## config.mk

```make
export PLATFORM = ihp-sg13g2
export DESIGN_NAME = sym_packer
export DESIGN_NICKNAME = d
export VERILOG_FILES = /design/src/rtl/sym_packer.sv
export SDC_FILE = /design/constraint.sdc
export NUM_CORES = 1
export LEC_CHECK = 0
export ABC_CLOCK_PERIOD_IN_PS = 1700
export CORE_ASPECT_RATIO = 1.1
export CORE_MARGIN = 24
export CORE_UTILIZATION = 59
export DETAILED_ROUTE_END_ITERATION = 6
export DONT_BUFFER_PORTS = 1
export GPL_TIMING_DRIVEN = 1
export MAX_ROUTING_LAYER = Metal4
export PLACE_DENSITY = 0.86
export SLEW_MARGIN = 20
export SYNTH_ARGS = -nofsm -noshare
export SYNTH_HDL_FRONTEND = slang
export SYNTH_SLANG_ARGS = --single-unit
```

## constraint.sdc

```tcl
create_clock -name clk -period 1.7 [get_ports clk]
set_input_delay 0.17 -clock clk [delete_from_list [all_inputs] [get_ports clk]]
set_output_delay 0.17 -clock clk [all_outputs]
set_load 0.02 [all_outputs]
```

## src/rtl/sym_packer.sv

```systemverilog
// sym_packer: packs 2-bit FSM output symbols into 2*SYMS-bit words.
// Completed words go through a 2-entry FIFO to a valid/ready consumer.
// The block also keeps a saturating count of MATCH symbols and a sticky
// overflow flag for words lost when the FIFO was full.
module sym_packer #(
  parameter int unsigned SYMS  = 4,
  parameter logic [1:0]  MATCH = 2'b01,
  parameter int unsigned CNT_W = 8
) (
  input  logic                  clk,
  input  logic                  rst,
  input  logic [1:0]            sym_in,
  input  logic                  sym_en,
  input  logic                  flush,
  input  logic                  ovf_clr,
  output logic [2*SYMS-1:0]     out_data,
  output logic                  out_valid,
  input  logic                  out_ready,
  output logic [3:0]            fill,
  output logic [CNT_W-1:0]      hit_cnt,
  output logic                  ovf
);

  localparam int unsigned     W         = 2 * SYMS;
  localparam logic [3:0]      LAST_FILL = 4'(SYMS - 1);
  localparam logic [CNT_W-1:0] HIT_MAX  = '1;

  logic [W-1:0]     r_part;
  logic [3:0]       r_fill;
  logic [W-1:0]     r_q0;
  logic [W-1:0]     r_q1;
  logic [1:0]       r_cnt;
  logic             r_valid;
  logic [CNT_W-1:0] r_hit;
  logic             r_ovf;

  logic [W-1:0]     w_ins;
  logic             w_complete;
  logic             w_flush_push;
  logic             w_push;
  logic             w_pop;
  logic             w_drop;
  logic [W-1:0]     w_word;
  logic [W-1:0]     w_part_nxt;
  logic [3:0]       w_fill_nxt;
  logic [W-1:0]     w_q0_nxt;
  logic [W-1:0]     w_q1_nxt;
  logic [1:0]       w_cnt_nxt;

  // Place the incoming symbol at the current fill position of the partial word.
  always_comb begin
    w_ins = r_part;
    for (int i = 0; i < int'(SYMS); i++) begin
      if (r_fill == 4'(i)) begin
        w_ins[2*i +: 2] = sym_in;
      end
    end
  end

  // Word completion / flush decision; unused positions of r_part stay zero,
  // so the flushed word is already zero-padded.
  always_comb begin
    w_complete   = sym_en && (r_fill == LAST_FILL);
    w_flush_push = flush && (sym_en || (r_fill != 4'd0));
    w_push       = w_complete || w_flush_push;
    w_word       = sym_en ? w_ins : r_part;
    w_part_nxt   = r_part;
    w_fill_nxt   = r_fill;
    if (w_push) begin
      w_part_nxt = '0;
      w_fill_nxt = 4'd0;
    end else if (sym_en) begin
      w_part_nxt = w_ins;
      w_fill_nxt = r_fill + 4'd1;
    end
  end

  // Two-entry FIFO next state; r_q0 is always the head, empty slots held at zero.
  always_comb begin
    w_pop     = r_valid && out_ready;
    w_drop    = 1'b0;
    w_q0_nxt  = r_q0;
    w_q1_nxt  = r_q1;
    w_cnt_nxt = r_cnt;
    case ({w_push, w_pop})
      2'b11: begin
        if (r_cnt == 2'd2) begin
          w_q0_nxt = r_q1;
          w_q1_nxt = w_word;
        end else begin
          w_q0_nxt = w_word;
        end
      end
      2'b01: begin
        w_q0_nxt  = r_q1;
        w_q1_nxt  = '0;
        w_cnt_nxt = r_cnt - 2'd1;
      end
      2'b10: begin
        if (r_cnt == 2'd0) begin
          w_q0_nxt  = w_word;
          w_cnt_nxt = 2'd1;
        end else if (r_cnt == 2'd1) begin
          w_q1_nxt  = w_word;
          w_cnt_nxt = 2'd2;
        end else begin
          w_drop = 1'b1;
        end
      end
      default: ;
    endcase
  end

  // Packing state register.
  always_ff @(posedge clk or negedge rst) begin
    if (!rst) begin
      r_part <= '0;
      r_fill <= 4'd0;
    end else begin
      r_part <= w_part_nxt;
      r_fill <= w_fill_nxt;
    end
  end

  // FIFO storage, occupancy and registered valid.
  always_ff @(posedge clk or negedge rst) begin
    if (!rst) begin
      r_q0    <= '0;
      r_q1    <= '0;
      r_cnt   <= 2'd0;
      r_valid <= 1'b0;
    end else begin
      r_q0    <= w_q0_nxt;
      r_q1    <= w_q1_nxt;
      r_cnt   <= w_cnt_nxt;
      r_valid <= (w_cnt_nxt != 2'd0);
    end
  end

  // Saturating MATCH counter and sticky overflow (set beats clear).
  always_ff @(posedge clk or negedge rst) begin
    if (!rst) begin
      r_hit <= '0;
      r_ovf <= 1'b0;
    end else begin
      if (sym_en && (sym_in == MATCH) && (r_hit != HIT_MAX)) begin
        r_hit <= r_hit + CNT_W'(1);
      end
      if (w_drop) begin
        r_ovf <= 1'b1;
      end else if (ovf_clr) begin
        r_ovf <= 1'b0;
      end
    end
  end

  assign out_data  = r_q0;
  assign out_valid = r_valid;
  assign fill      = r_fill;
  assign hit_cnt   = r_hit;
  assign ovf       = r_ovf;

endmodule
```

Yosys cells after proc, flatten, opt, wreduce, memory -nomap -nowiden

Index checks and enable logic that the tools add are counted.

ROM bits: 0
Output and inout bits: 22
Latch bits: 0
Bits of input ports: 8
Bits in writable memories: 0
Register bits: 40
Memories: 0

Mux-type cells: 23
Reductions and logical operators: 16
Add/subtract/negate cells: 3
Divide/modulo/power cells: 0
Shift operators: 0
Multiply operators: 0
Bitwise gates (word level): 0
Eq/ne operators: 14
$lt $le $gt $ge: 0

Operators with widths:

| cell                  | number |
|---|---|
| $mux W8               | 7 |
| $pmux W8 S3           | 2 |
| $mux W2               | 6 |
| $add A8 B1 Y8 const B | 1 |
| $eq A4 B2 Y1 const B  | 2 |
| $mux W4               | 2 |
| $ne A2 B2 Y1 const B  | 4 |
| $ne A8 B8 Y1 const B  | 1 |
| $eq A2 B1 Y1 const B  | 3 |
| $eq A2 B2 Y1 const B  | 3 |
| $reduce_bool A2 Y1    | 3 |
| $logic_and A1 B1 Y1   | 5 |
| $mux W1               | 5 |
| $add A4 B1 Y4 const B | 1 |
| $eq A4 B1 Y1 const B  | 1 |
| $logic_not A4 Y1      | 1 |
| $pmux W2 S2           | 1 |
| $reduce_and A4 Y1     | 1 |
| $reduce_bool A4 Y1    | 1 |
| $reduce_bool A3 Y1    | 1 |
| $logic_not A2 Y1      | 1 |
| $logic_or A1 B1 Y1    | 2 |
| $reduce_and A2 Y1     | 1 |
| $sub A2 B1 Y2 const B | 1 |

Depth between registers and ports, before layout

Gate-level depths: netlist of run 1.

Depth after elaboration: 7
Mapped depth: 7

Least setup slack after synthesis of run 1

OpenSTA, ideal clock, no wires.

Path type: register to register
From: register r_fill[2] (netlist: fill[2])
To: register r_q0[0] (netlist: out_data[0])
Stages on the path, launching flop included: 7
Arrival time: 1149 ps
Clock period less this slack: 1271 ps
Path buffers: 0
Slack: 429 ps
Path through: dfrbpq_1 or4_1 a21oi_2 o21ai_1 a21oi_2 mux2_1 mux2_1

Cells in the longest elaborated chain, start to end: 7
Elaborated cells on any way between the ends: 18
Classes of those cells: 5 x eq/ne; 5 x mux; 8 x reduce/logical

Ends and longest elaborated chain:

| element                                                                    | RTL line | source |
|---|---|---|
| from (decl)                                                                | 29       | `logic [3:0] r_fill;` |
| from (signal assigned)                                                     | 121      | `r_fill <= w_fill_nxt;` |
| $reduce_bool A4 Y1                                                         | 64       | `w_flush_push = flush && (sym_en \|\| (r_fill != 4'd0));` |
| $logic_or A1 B1 Y1                                                         | 64       |  |
| $logic_and A1 B1 Y1                                                        | 64       |  |
| $logic_or A1 B1 Y1                                                         | 65       | `w_push = w_complete \|\| w_flush_push;` |
| $eq A2 B2 Y1 / $eq A2 B1 Y1 (equally long branches)                        | 85       | `case ({w_push, w_pop})` |
| $ne A2 B2 Y1 (no source line) / $reduce_bool A3 Y1 (equally long branches) | --       |  |
| $reduce_and A2 Y1 (no source line)                                         | --       |  |
| to (signal assigned)                                                       | 133      | `r_q0 <= w_q0_nxt;` |
| to (decl)                                                                  | 30       | `logic [W-1:0] r_q0;` |

Parallel ways exist; a longest one is shown, timed or not. The select of a mux whose other input is x is not followed.
A chain may end at the register's enable or synchronous reset.

Worst setup path after layout of run 1

From: register r_fill[2] (netlist: fill[2])
To: register r_q0[5] (netlist: out_data[5])

Same word-level chain as after synthesis.

==> run summary, run 1 <==
The height of the die is 128 um. The die area is 15500 um2. The worst setup path is captured at a flop.

The depth of the worst register-to-register path is 6. The area taken by multi-input logic gates came out at 1430 um2. The most utilized layer in the global route result is Metal2. The via density per instance is 7.13.

The worst IR drop on VDD is 4310 uV. The number of vias after detailed routing is 1247. The number of DRC markers in iteration 0 is 117. The post-synthesis share of cell area spent on xor and xnor gates came out at 4.64%. The clock tree synthesis step divided the H-tree into 3 levels. In this run the remaining antenna-violating nets after routing total 0. The half-perimeter wire length after detailed placement is 4.15 mm. The overall global routing resource usage came out at 7.49%.

Data on the critical path is required at its endpoint by 1810 ps. Headroom to the max-slew limit came out at 90.0%. In this run the worst path has a maximum fanout of 8. The Metal4 routing resource usage after global routing is 0%. The maximum operating frequency is 675 MHz. During placement, the flow inserted port buffers numbering 0. The residual DRC count is 0.

The area of the core is 5480 um2. The count of yosys warnings during synthesis came out at 1. The number of buffers created by CTS is 9. The final count of hold timing violations is 0.

By area the synthesized netlist is led by dfrbpq_1 57%, mux2_1 17%, xnor2_1 3.0%. The commonest cells after synthesis are 40 x dfrbpq_1, 32 x mux2_1, 11 x nor2b_1, 10 x nand2_1, 10 x nor2_1. The worst clock skew came out at 5.82 ps. After synthesis, the largest family of logic cells by area is multiplexers. The share of the synthesized area in compound gates (AO/OA/AOI/OAI) came out at 4.85%.

The CTS tree is done. The count of boundary I/O pins came out at 30. The routability congestion estimate is 0.594. The biggest area contributor in the post-synthesis netlist is dfrbpq_1. The routed wirelength normalized by instance count came out at 31.9 um. The share of synthesized area occupied by flip-flops and latches came out at 56.9%. The final layout net count came out at 185. The area of the mapped netlist came out at 3440 um2.

The initial antenna violation count came out at 0. Subtracting the final worst setup slack from the clock period gives 1480 ps. The total routed wirelength is 5.58 mm. No sink is reached through more buffers than the 2 on the longest clock path. dfrbpq_1 is the most common cell in the netlist. The worst-case register-to-register setup slack is 220 ps. The clock latency reported for the late side of the worst-skew pair is 230 ps.

The cell count after synthesis came out at 165. The share of synthesized area spent on multiplexers came out at 16.9%. The pin slew with the least headroom to its limit is 250 ps. In this run the static leakage power is 136 nW. Once the floorplan was initialized, standard cells occupied 62.8% of the core. The critical path is of the reg -> reg type. The fraction of layout instances using a drive strength above 1 came out at 8.00%. After global routing the overflow that remains totals 0. The synthesized net count came out at 173. The count of inserted tapcells is 0. For this run, global-route usage on Metal2 was measured as 14.3%. The clock slew at the register clock pins of the worst setup and hold paths came out at 40 ps. The total setup violations reported at the end of the flow is 0. The data arrival time of the worst path is 1590 ps. The area share of the largest cell type after synthesis is 56.9%. Row generation in the floorplan step produced 20 rows. The pre-antenna-repair detailed-routing pass consisted of 4 iterations. The number of fill cells in the layout came out at 269. The post-route setup TNS is 0 ps.

The class of the tightest hold or removal check is in -> async. Counting every sink on the clock net gives 40. The global routing Metal3 resource utilization is 7.98%. 0 antenna diodes ended up in the layout. For this design the ratio of total power to cell area is 735 nW/um2. The first-pass GRT wire length is 8.95 mm. Entering global routing, the biggest net connects 41 pins. The startpoint of the most critical setup path is fill[2]. The flow ran to the end, and the final reports show no timing, DRC or antenna violations. The tree is rooted in a buf_4.

The period utilization is 87.2%. The smallest hold slack came out at 41.8 ps. The register area came out at 1960 um2. Power comes to 2.64 mW. After Yosys synthesis, and, or, nand and nor cells account for 15.3% of the synthesized area. The startpoint identified for the worst register-to-register timing path is fill[2]. The utilization of the core after routing came out at 65.5%.

The count of distinct cell types in the synthesized netlist came out at 22. In the synthesized netlist the dominant register cell turns out to be dfrbpq_1. Across the run, the number of max-cap violations was 0. The horizontal die dimension came out at 121 um. The max-fanout violation count came to 0. The number of max-slew violations in the final report came out at 0. The number of global-route vias before repair is 1313. The area growth from synthesis to layout came out at 4.22%. The total of flip-flops plus latches after synthesis came out at 40. The mean cell area of the mapped netlist is 20.9 um2. Setup repair after global routing left no endpoint under its margin.

STA classifies the critical path startpoint as a flop.
==> through the flow <==
| stage | std cells | setup slack, ps | instance area (um2) |
|---|---|---|---|
| global route | 175 | 73.7 | 3590 |
| detailed placement | 165 | 221 | 3440 |
| global placement | 165 | 272 | 3440 |
| finish | 175 | 218 | 3590 |
| floorplan | 165 | 429 | 3440 |
| CTS | 175 | 210 | 3590 |
==> registers in the layout, indices dropped and copies added, names as in the netlist <==
signal     count
out_data       8
out_valid      1
r_q1           8
ovf            1
fill           4
r_cnt          2
r_part         8
hit_cnt        8
==> cell usage in the layout, fill, tap and decap left out <==
master,count
buf_1,5
or4_1,1
nor2b_1,11
xnor2_1,7
nor2_1,10
inv_1,2
dlygate4sd3_1,1
nand3b_1,2
and3_2,1
and2_1,9
a21o_1,4
dfrbpq_1,40
nand2_1,10
buf_4,9
mux2_1,32
nand2b_1,3
o21ai_1,5
nand3_1,7
nor3_1,5
xor2_1,4
a21oi_2,3
and2_2,1
a21oi_1,3
==> area by class of cell <==
| cell class | count | area share, % |
|---|---|---|
| inverters | 2 | 0.303 |
| multi-input cells | 118 | 40.0 |
| flip-flops and latches | 40 | 54.6 |
| clock buffers | 9 | 3.64 |
| repair buffers | 6 | 1.47 |
==> layer usage <==
layer,vias up,wire length [um]
Metal4,0,110
Metal1,620,-
Metal5,-,0
Metal2,602,3130
Metal3,25,2350
==> kinds of logic (layout without fill, tap and decap cells) <==
group	count (synthesis)	in the layout
buffers and inverters	7	17
flip-flops	40	40
XOR/XNOR	11	11
AND/OR/NAND/NOR	60	60
multiplexers	32	32
AO/OA/AOI/OAI	15	15
==> worst max-delay path, stage by stage (launching register included) <==
cell and delay (ps):
dfrbpq_1 270, or4_1 240, a21oi_2 90, o21ai_1 160
a21oi_2 260, mux2_1 220, mux2_1 120
==> where the power goes <==
group / internal, mW / total [mW] / switching (mW)
Combinational: 0.271 / 0.457 / 0.186
Clock: 0.194 / 0.402 / 0.208
Sequential: 1.58 / 1.78 / 0.199
==> worst paths after layout <==
kind                               endpoint
worst min-delay path                    ovf
min in group clk                    fill[0]
worst max register to register  out_data[5]
max in group asynchronous        hit_cnt[2]
worst max-delay path            out_data[5]
worst min register to register      r_q1[2]
==> what timing repair did <==
action,4_1_cts,5_1_grt
resized for setup,0,0
endpoints found under the hold margin,4,0
setup buffers,0,0
hold buffers,1,0
Note: power is estimated with default switching activity, not from simulation.
==> run 2, diff against run 1 <==
==> constraint.sdc (replaced) <==
create_clock -name clk -period 1.7 [get_ports clk]
set_input_delay 0.255 -clock clk [delete_from_list [all_inputs] [get_ports clk]]
set_output_delay 0.255 -clock clk [all_outputs]
set_load 0.02 [all_outputs]
==> run 2 against run 1 <==
  * Combinational power about the same
  * Critical path depth unchanged
  * Via count down 1.2%
  * Utilization down 0.30 points
  * Worst hold slack better by 33 ps
  * Final area down 0.46%
  * Non-clock buffer count down 1
  * Highest routed layer unchanged
  * Sequential share of layout area up 0.25 points
==> run summary, run 2 (same netlist as run 1, synthesis figures left out) <==
The post-route setup TNS is 0 ps. The first global-routing pass estimated 8.90 mm of wire. For this design the static power due to leakage is 138 nW.

The die area came out at 15500 um2. The root buffer selected by CTS is buf_4. The total global routing overflow came out at 0. The number of port buffers came out at 0.

The overall global routing resource usage came out at 7.45%. The final worst slack is 217 ps. The max-fanout violation count came to 0.

The number of iterations in the first detailed-routing pass came out at 4. The min-delay analysis places its worst path in the category in -> reg. Setup repair after global routing left no endpoint under its margin. In the layout the commonest cells are 40 x dfrbpq_1, 32 x mux2_1, 11 x nor2b_1.

The number of buffers created by CTS came out at 9. The buffers inserted during post-CTS setup optimization is 0. TritonCTS built the clock tree. The count of boundary I/O pins came out at 30. The total routed wirelength is 5.54 mm. The startpoint type of the worst setup path is a flop. The area growth from synthesis to layout is 3.74%.

The routed wirelength normalized by instance count is 31.8 um. The final count of hold timing violations is 0. The required time of the critical path came out at 1810 ps. In this run, post-CTS repair resized a total of 0 instances. The data arrival time of the worst path came out at 1600 ps.

Max-cap violations in this run came to 0. In the final design database the tool counted 184 nets. The library cell used most frequently in the layout, excluding fill and tap cells, is dfrbpq_1. The H-tree depth reported by CTS is 3. The number of vias after detailed routing came out at 1232. The effective utilization at floorplan came out at 62.8%. The fraction of layout instances using a drive strength above 1 is 8.05%. The initial antenna violation count is 0.

The pin count of the biggest net entering global routing is 41. Clock skew on the completed layout was measured at 6.06 ps. The minimum period implied by the final worst setup slack is 1480 ps.

Timing analysis after detailed placement gives a worst setup slack of 221 ps. At the later pin of the worst-skew pair, clock insertion delay measures 230 ps. Across the VDD grid, the largest voltage drop is 4310 uV. STA classifies the critical path endpoint as a flop. The total clock sinks is 40. Power spread over the standard cell area amounts to 738 nW/um2. The maximum clock insertion buffer count came out at 2. The number of max-slew violations in the final report came out at 0.

The maximum operating frequency came out at 674 MHz. The number of buffers inserted for hold repair after clock tree synthesis came out at 0. For this block, the initial DRC count from the detailed router was 127. In the finished design, the share of the clock period the worst path needs comes to 87.3%.

The height of the die came out at 128 um. The total setup violations reported at the end of the flow came out at 0. The clock slew at the register clock pins of the worst setup and hold paths came out at 40 ps. The number of nets with antenna violations after detailed routing came out at 0. The residual DRC count is 0. Routability-driven placement finished with a final weighted congestion of 0.594.

The number of global-route vias before repair is 1310. Using the TritonRoute via totals, the vias-per-cell ratio works out to 7.08. The run finished with clean final reports. The horizontal die dimension is 121 um. The half-perimeter wire length after detailed placement is 4.15 mm.

The maximum net fanout on the critical path came out at 8. The area of the core is 5480 um2. Across the placement rows, the number of tap cells is 0. The count of inserted antenna diode cells is 0.

The multi-input combinational cells in the finished layout cover a total of 1430 um2. The worst pin sits at a relative slew slack of 90.0%. The register area is 1960 um2. The number of fill cells in the layout is 268.

The critical path start-end classification is reg -> reg. The pin slew with the least headroom to its limit came out at 250 ps. The row count is 20.
## run 2: changes by cell type in the layout (fill, tap and decap cells not counted)
| cell | change |
|---|---|
| dlygate4sd3_1 | -1 |
## run 2: critical path: stages, from the launching register on
cell and delay [ps]:
dfrbpq_1 270, or4_1 240, a21oi_2 90, o21ai_1 160, a21oi_2 260, mux2_1 220
mux2_1 120
## run 2: metrics by stage
step                utilization [%]  power [mW]  instance area [um2]  cells  hold slack, ps
global route                   65.2        2.75                 3570    174            60.0
finish                         65.2        2.64                 3570    174            75.1
global placement               62.8        2.22                 3440    165             309
CTS                            65.2        2.65                 3570    174            75.4
detailed placement             62.8        2.26                 3440    165             311
floorplan                         -        2.14                 3440    165             294
## run 2: final timing paths
check,start,end,slack [ps],cells after the start
setup / recovery,fill[2],out_data[5],220,6
hold / removal,flush,fill[3],80,1
setup reg to reg,fill[2],out_data[5],220,6
hold reg to reg,r_q1[2],r_q1[2],320,1
max in group asynchronous,rst,hit_cnt[2],1540,0
min in group asynchronous,rst,ovf,130,0
## run 2: layer usage
metal	wire (um)	global-route usage (%)	up-vias
Metal5	0	-	-
Metal4	98	0	0
Metal3	2350	7.98	20
Metal2	3080	14.2	595
Metal1	-	-	617
## run 2: final cells by class
class                           instances  share of cell area [%]
Sequential cell                        40                    54.9
Clock buffer                            9                    3.66
Inverter                                2                   0.305
Timing Repair Buffer                    5                    1.02
Multi-Input combinational cell        118                    40.1
## run 2: report_power, final
part	switching [mW]	internal (mW)	total, mW
Clock	0.208	0.194	0.402
Sequential	0.199	1.58	1.78
Combinational	0.185	0.270	0.455
==> run 3, diff against run 2 <==
--- a/config.mk
+++ b/config.mk
@@ -13,7 +13,8 @@
 export DONT_BUFFER_PORTS = 1
 export GPL_TIMING_DRIVEN = 1
 export MAX_ROUTING_LAYER = Metal4
-export PLACE_DENSITY = 0.86
+export PLACE_DENSITY = 0.78
+export REMOVE_ABC_BUFFERS = 1
 export SLEW_MARGIN = 20
 export SYNTH_ARGS = -nofsm -noshare
 export SYNTH_HDL_FRONTEND = slang
==> run 3 against run 2 <==
  * Global-route usage is 0.73 points lower
  * Non-clock buffer count down 1
  * Fmax decreased by 5.1%
  * Worst hold slack gained 13 ps
  * Critical path depth increased by 1
  * Sequential cell count unchanged
  * Highest routed layer unchanged
  * Wire length down 9.2%
  * Register-to-register slack got worse by 80 ps
  * Clock skew fell by 1.7 ps
  * Sequential share of layout area grew 0.11 points
  * Count of clock-buffer cells in the layout is the same
  * Via count down 4.7%
==> run summary, run 3 (same netlist as run 1, synthesis figures left out) <==
The run finished with clean final reports. The CTS tree is done. Setup repair after global routing left no endpoint under its margin. The startpoint type of the worst setup path is a flop. The total setup violations reported at the end of the flow came out at 0. The area of the core is 5480 um2. The half-perimeter wire length after detailed placement is 3.69 mm. Derived from the worst setup path, the maximum achievable clock frequency is 640 MHz. Clock skew on the completed layout was measured at 4.35 ps.

The period utilization came out at 91.9%. The required time of the critical path came out at 1800 ps. The max-fanout violation count is 0. Tap insertion was completed with 0 tapcells. The total clock sinks came out at 40. The critical path starts at fill[1]. The count of inserted antenna diode cells is 0. The largest incremental delay on the critical path is 280 ps. The number of global-route vias before repair came out at 1239. The worst IR drop on VDD is 3140 uV. The pin slew with the least headroom to its limit came out at 257 ps. The clock slew at the register clock pins of the worst setup and hold paths came out at 40 ps. The total global routing overflow is 0. The critical path goes through and2_2 > a21oi_2 > nor2_1 > nand2_1 > o21ai_1 > buf_1 > mux2_1. The initial antenna violation count came out at 0. Across all layers, the routed design uses 1174 vias. The effective utilization at floorplan is 62.8%. The maximum clock insertion buffer count is 2. The residual DRC count is 0.

Of all nets on the critical path, the largest fanout is 8. The number of max-slew violations in the final report came out at 0. The first-pass GRT wire length came out at 7.97 mm.

Max-cap violations in this run came to 0. In the layout the commonest cells are 40 x dfrbpq_1, 32 x mux2_1, 11 x nor2b_1. The fraction of layout instances using a drive strength above 1 is 8.09%.

The post-route setup TNS came out at 0 ps. Entering global routing, the biggest net connects 41 pins. The die covers 15500 um2. Hold is met by 88.2 ps. The endpoint kind of the worst setup timing path is a flop. The origin of the critical flop-to-flop path is fill[1].

The number of nets with antenna violations after detailed routing came out at 0. The count of boundary I/O pins came out at 30. The number of buffers inserted for hold repair after clock tree synthesis came out at 0. The leakage power total came out at 141 nW. The total routed wirelength is 5.03 mm. Clock latency on the worst-skew pair, taken at its later pin, is 220 ps. The number of setup buffers added after CTS is 0. In this run the horizontal extent of the chip is 121 um. The tightest min-delay check is of the in -> reg type. The first detailed-routing pass took 4 iterations.

The routed wirelength normalized by instance count came out at 29.1 um. The minimum period implied by the final worst setup slack is 1560 ps. By startpoint and endpoint, the worst setup path is classified as reg -> reg. The via density per instance is 6.79. The number of fill cells in the layout is 253.

The power per cell area came out at 731 nW/um2. The largest individual stage delay along the critical path comes from the cell dfrbpq_1. The source of the worst hold timing path is flush.

The row count is 20. The number of port buffers came out at 0. The final count of hold timing violations came out at 0. The worst-case register-to-register setup slack came out at 140 ps. The height of the die came out at 128 um. The cell sitting at the root of the clock tree is a buf_4.

The number of cells upsized or downsized after cts came out at 0. For this run, the post-layout net count is 183. The number of DRC markers in iteration 0 is 37. In this run the number of H-tree levels came out at 3. The data arrival time of the worst path is 1660 ps. The area growth from synthesis to layout is 3.53%. The overall global routing resource usage came out at 6.72%. The number of buffers created by CTS came out at 9.

In this run the tightest slew margin relative to its limit is 89.7%. The routability congestion estimate came out at 0.572. The library cell used most frequently in the layout, excluding fill and tap cells, is dfrbpq_1.
[run 3: cell count changes in the layout (fill, tap and decap cells not counted)]
| cell | change |
|---|---|
| buf_1 | -1 |
[run 3: worst paths after layout]
| check | end | cells after the start |
|---|---|---|
| max | r_q1[4] | 7 |
| min | fill[2] | 1 |
| max in group asynchronous | out_data[2] | 0 |
| max reg2reg | r_q1[4] | 7 |
| min in group asynchronous | out_data[6] | 0 |
| min reg2reg | r_q1[1] | 1 |
[run 3: final cells by class]
| type | instances | area (um2) | area share, % |
|---|---|---|---|
| repair buffers | 4 | 29.0 | 0.815 |
| inverters | 2 | 10.9 | 0.305 |
| multi-input cells | 118 | 1430 | 40.2 |
| clock buffers | 9 | 131 | 3.67 |
| flip-flops and latches | 40 | 1960 | 55.0 |
[run 3: stage by stage]
step	instance area, um2	setup slack (ps)	total power [mW]	instances	utilization (%)
6_report	3560	137	2.60	173	65.0
5_1_grt	3560	14.4	2.72	173	65.0
4_1_cts	3560	142	2.62	173	65.0
3_5_place_dp	3430	158	2.24	164	62.6
3_3_place_gp	3430	189	2.22	164	62.6
2_1_floorplan	3400	73.8	2.13	160	-
[run 3: where the power goes]
group          switching (mW)  total, mW  internal, mW
Clock                   0.191      0.385         0.194
Sequential              0.191       1.77          1.58
Combinational           0.178      0.448         0.269
[run 3: worst max-delay path, delay by kind of cell, from the launching register on]
kind / cells / cell delay, ps
and+or+nand+nor: 3 / 510
AOI/OAI and AO/OA: 2 / 200
muxes: 1 / 210
buffers and inverters: 1 / 240
DFF: 1 / 280
[run 3: routing by layer]
metal / global-route usage [%] / up-vias / wire length, um
Metal1: - / 614 / -
Metal3: 7.29 / 20 / 2180
Metal5: - / - / 0
Metal4: 0 / 0 / 93
Metal2: 12.7 / 540 / 2760
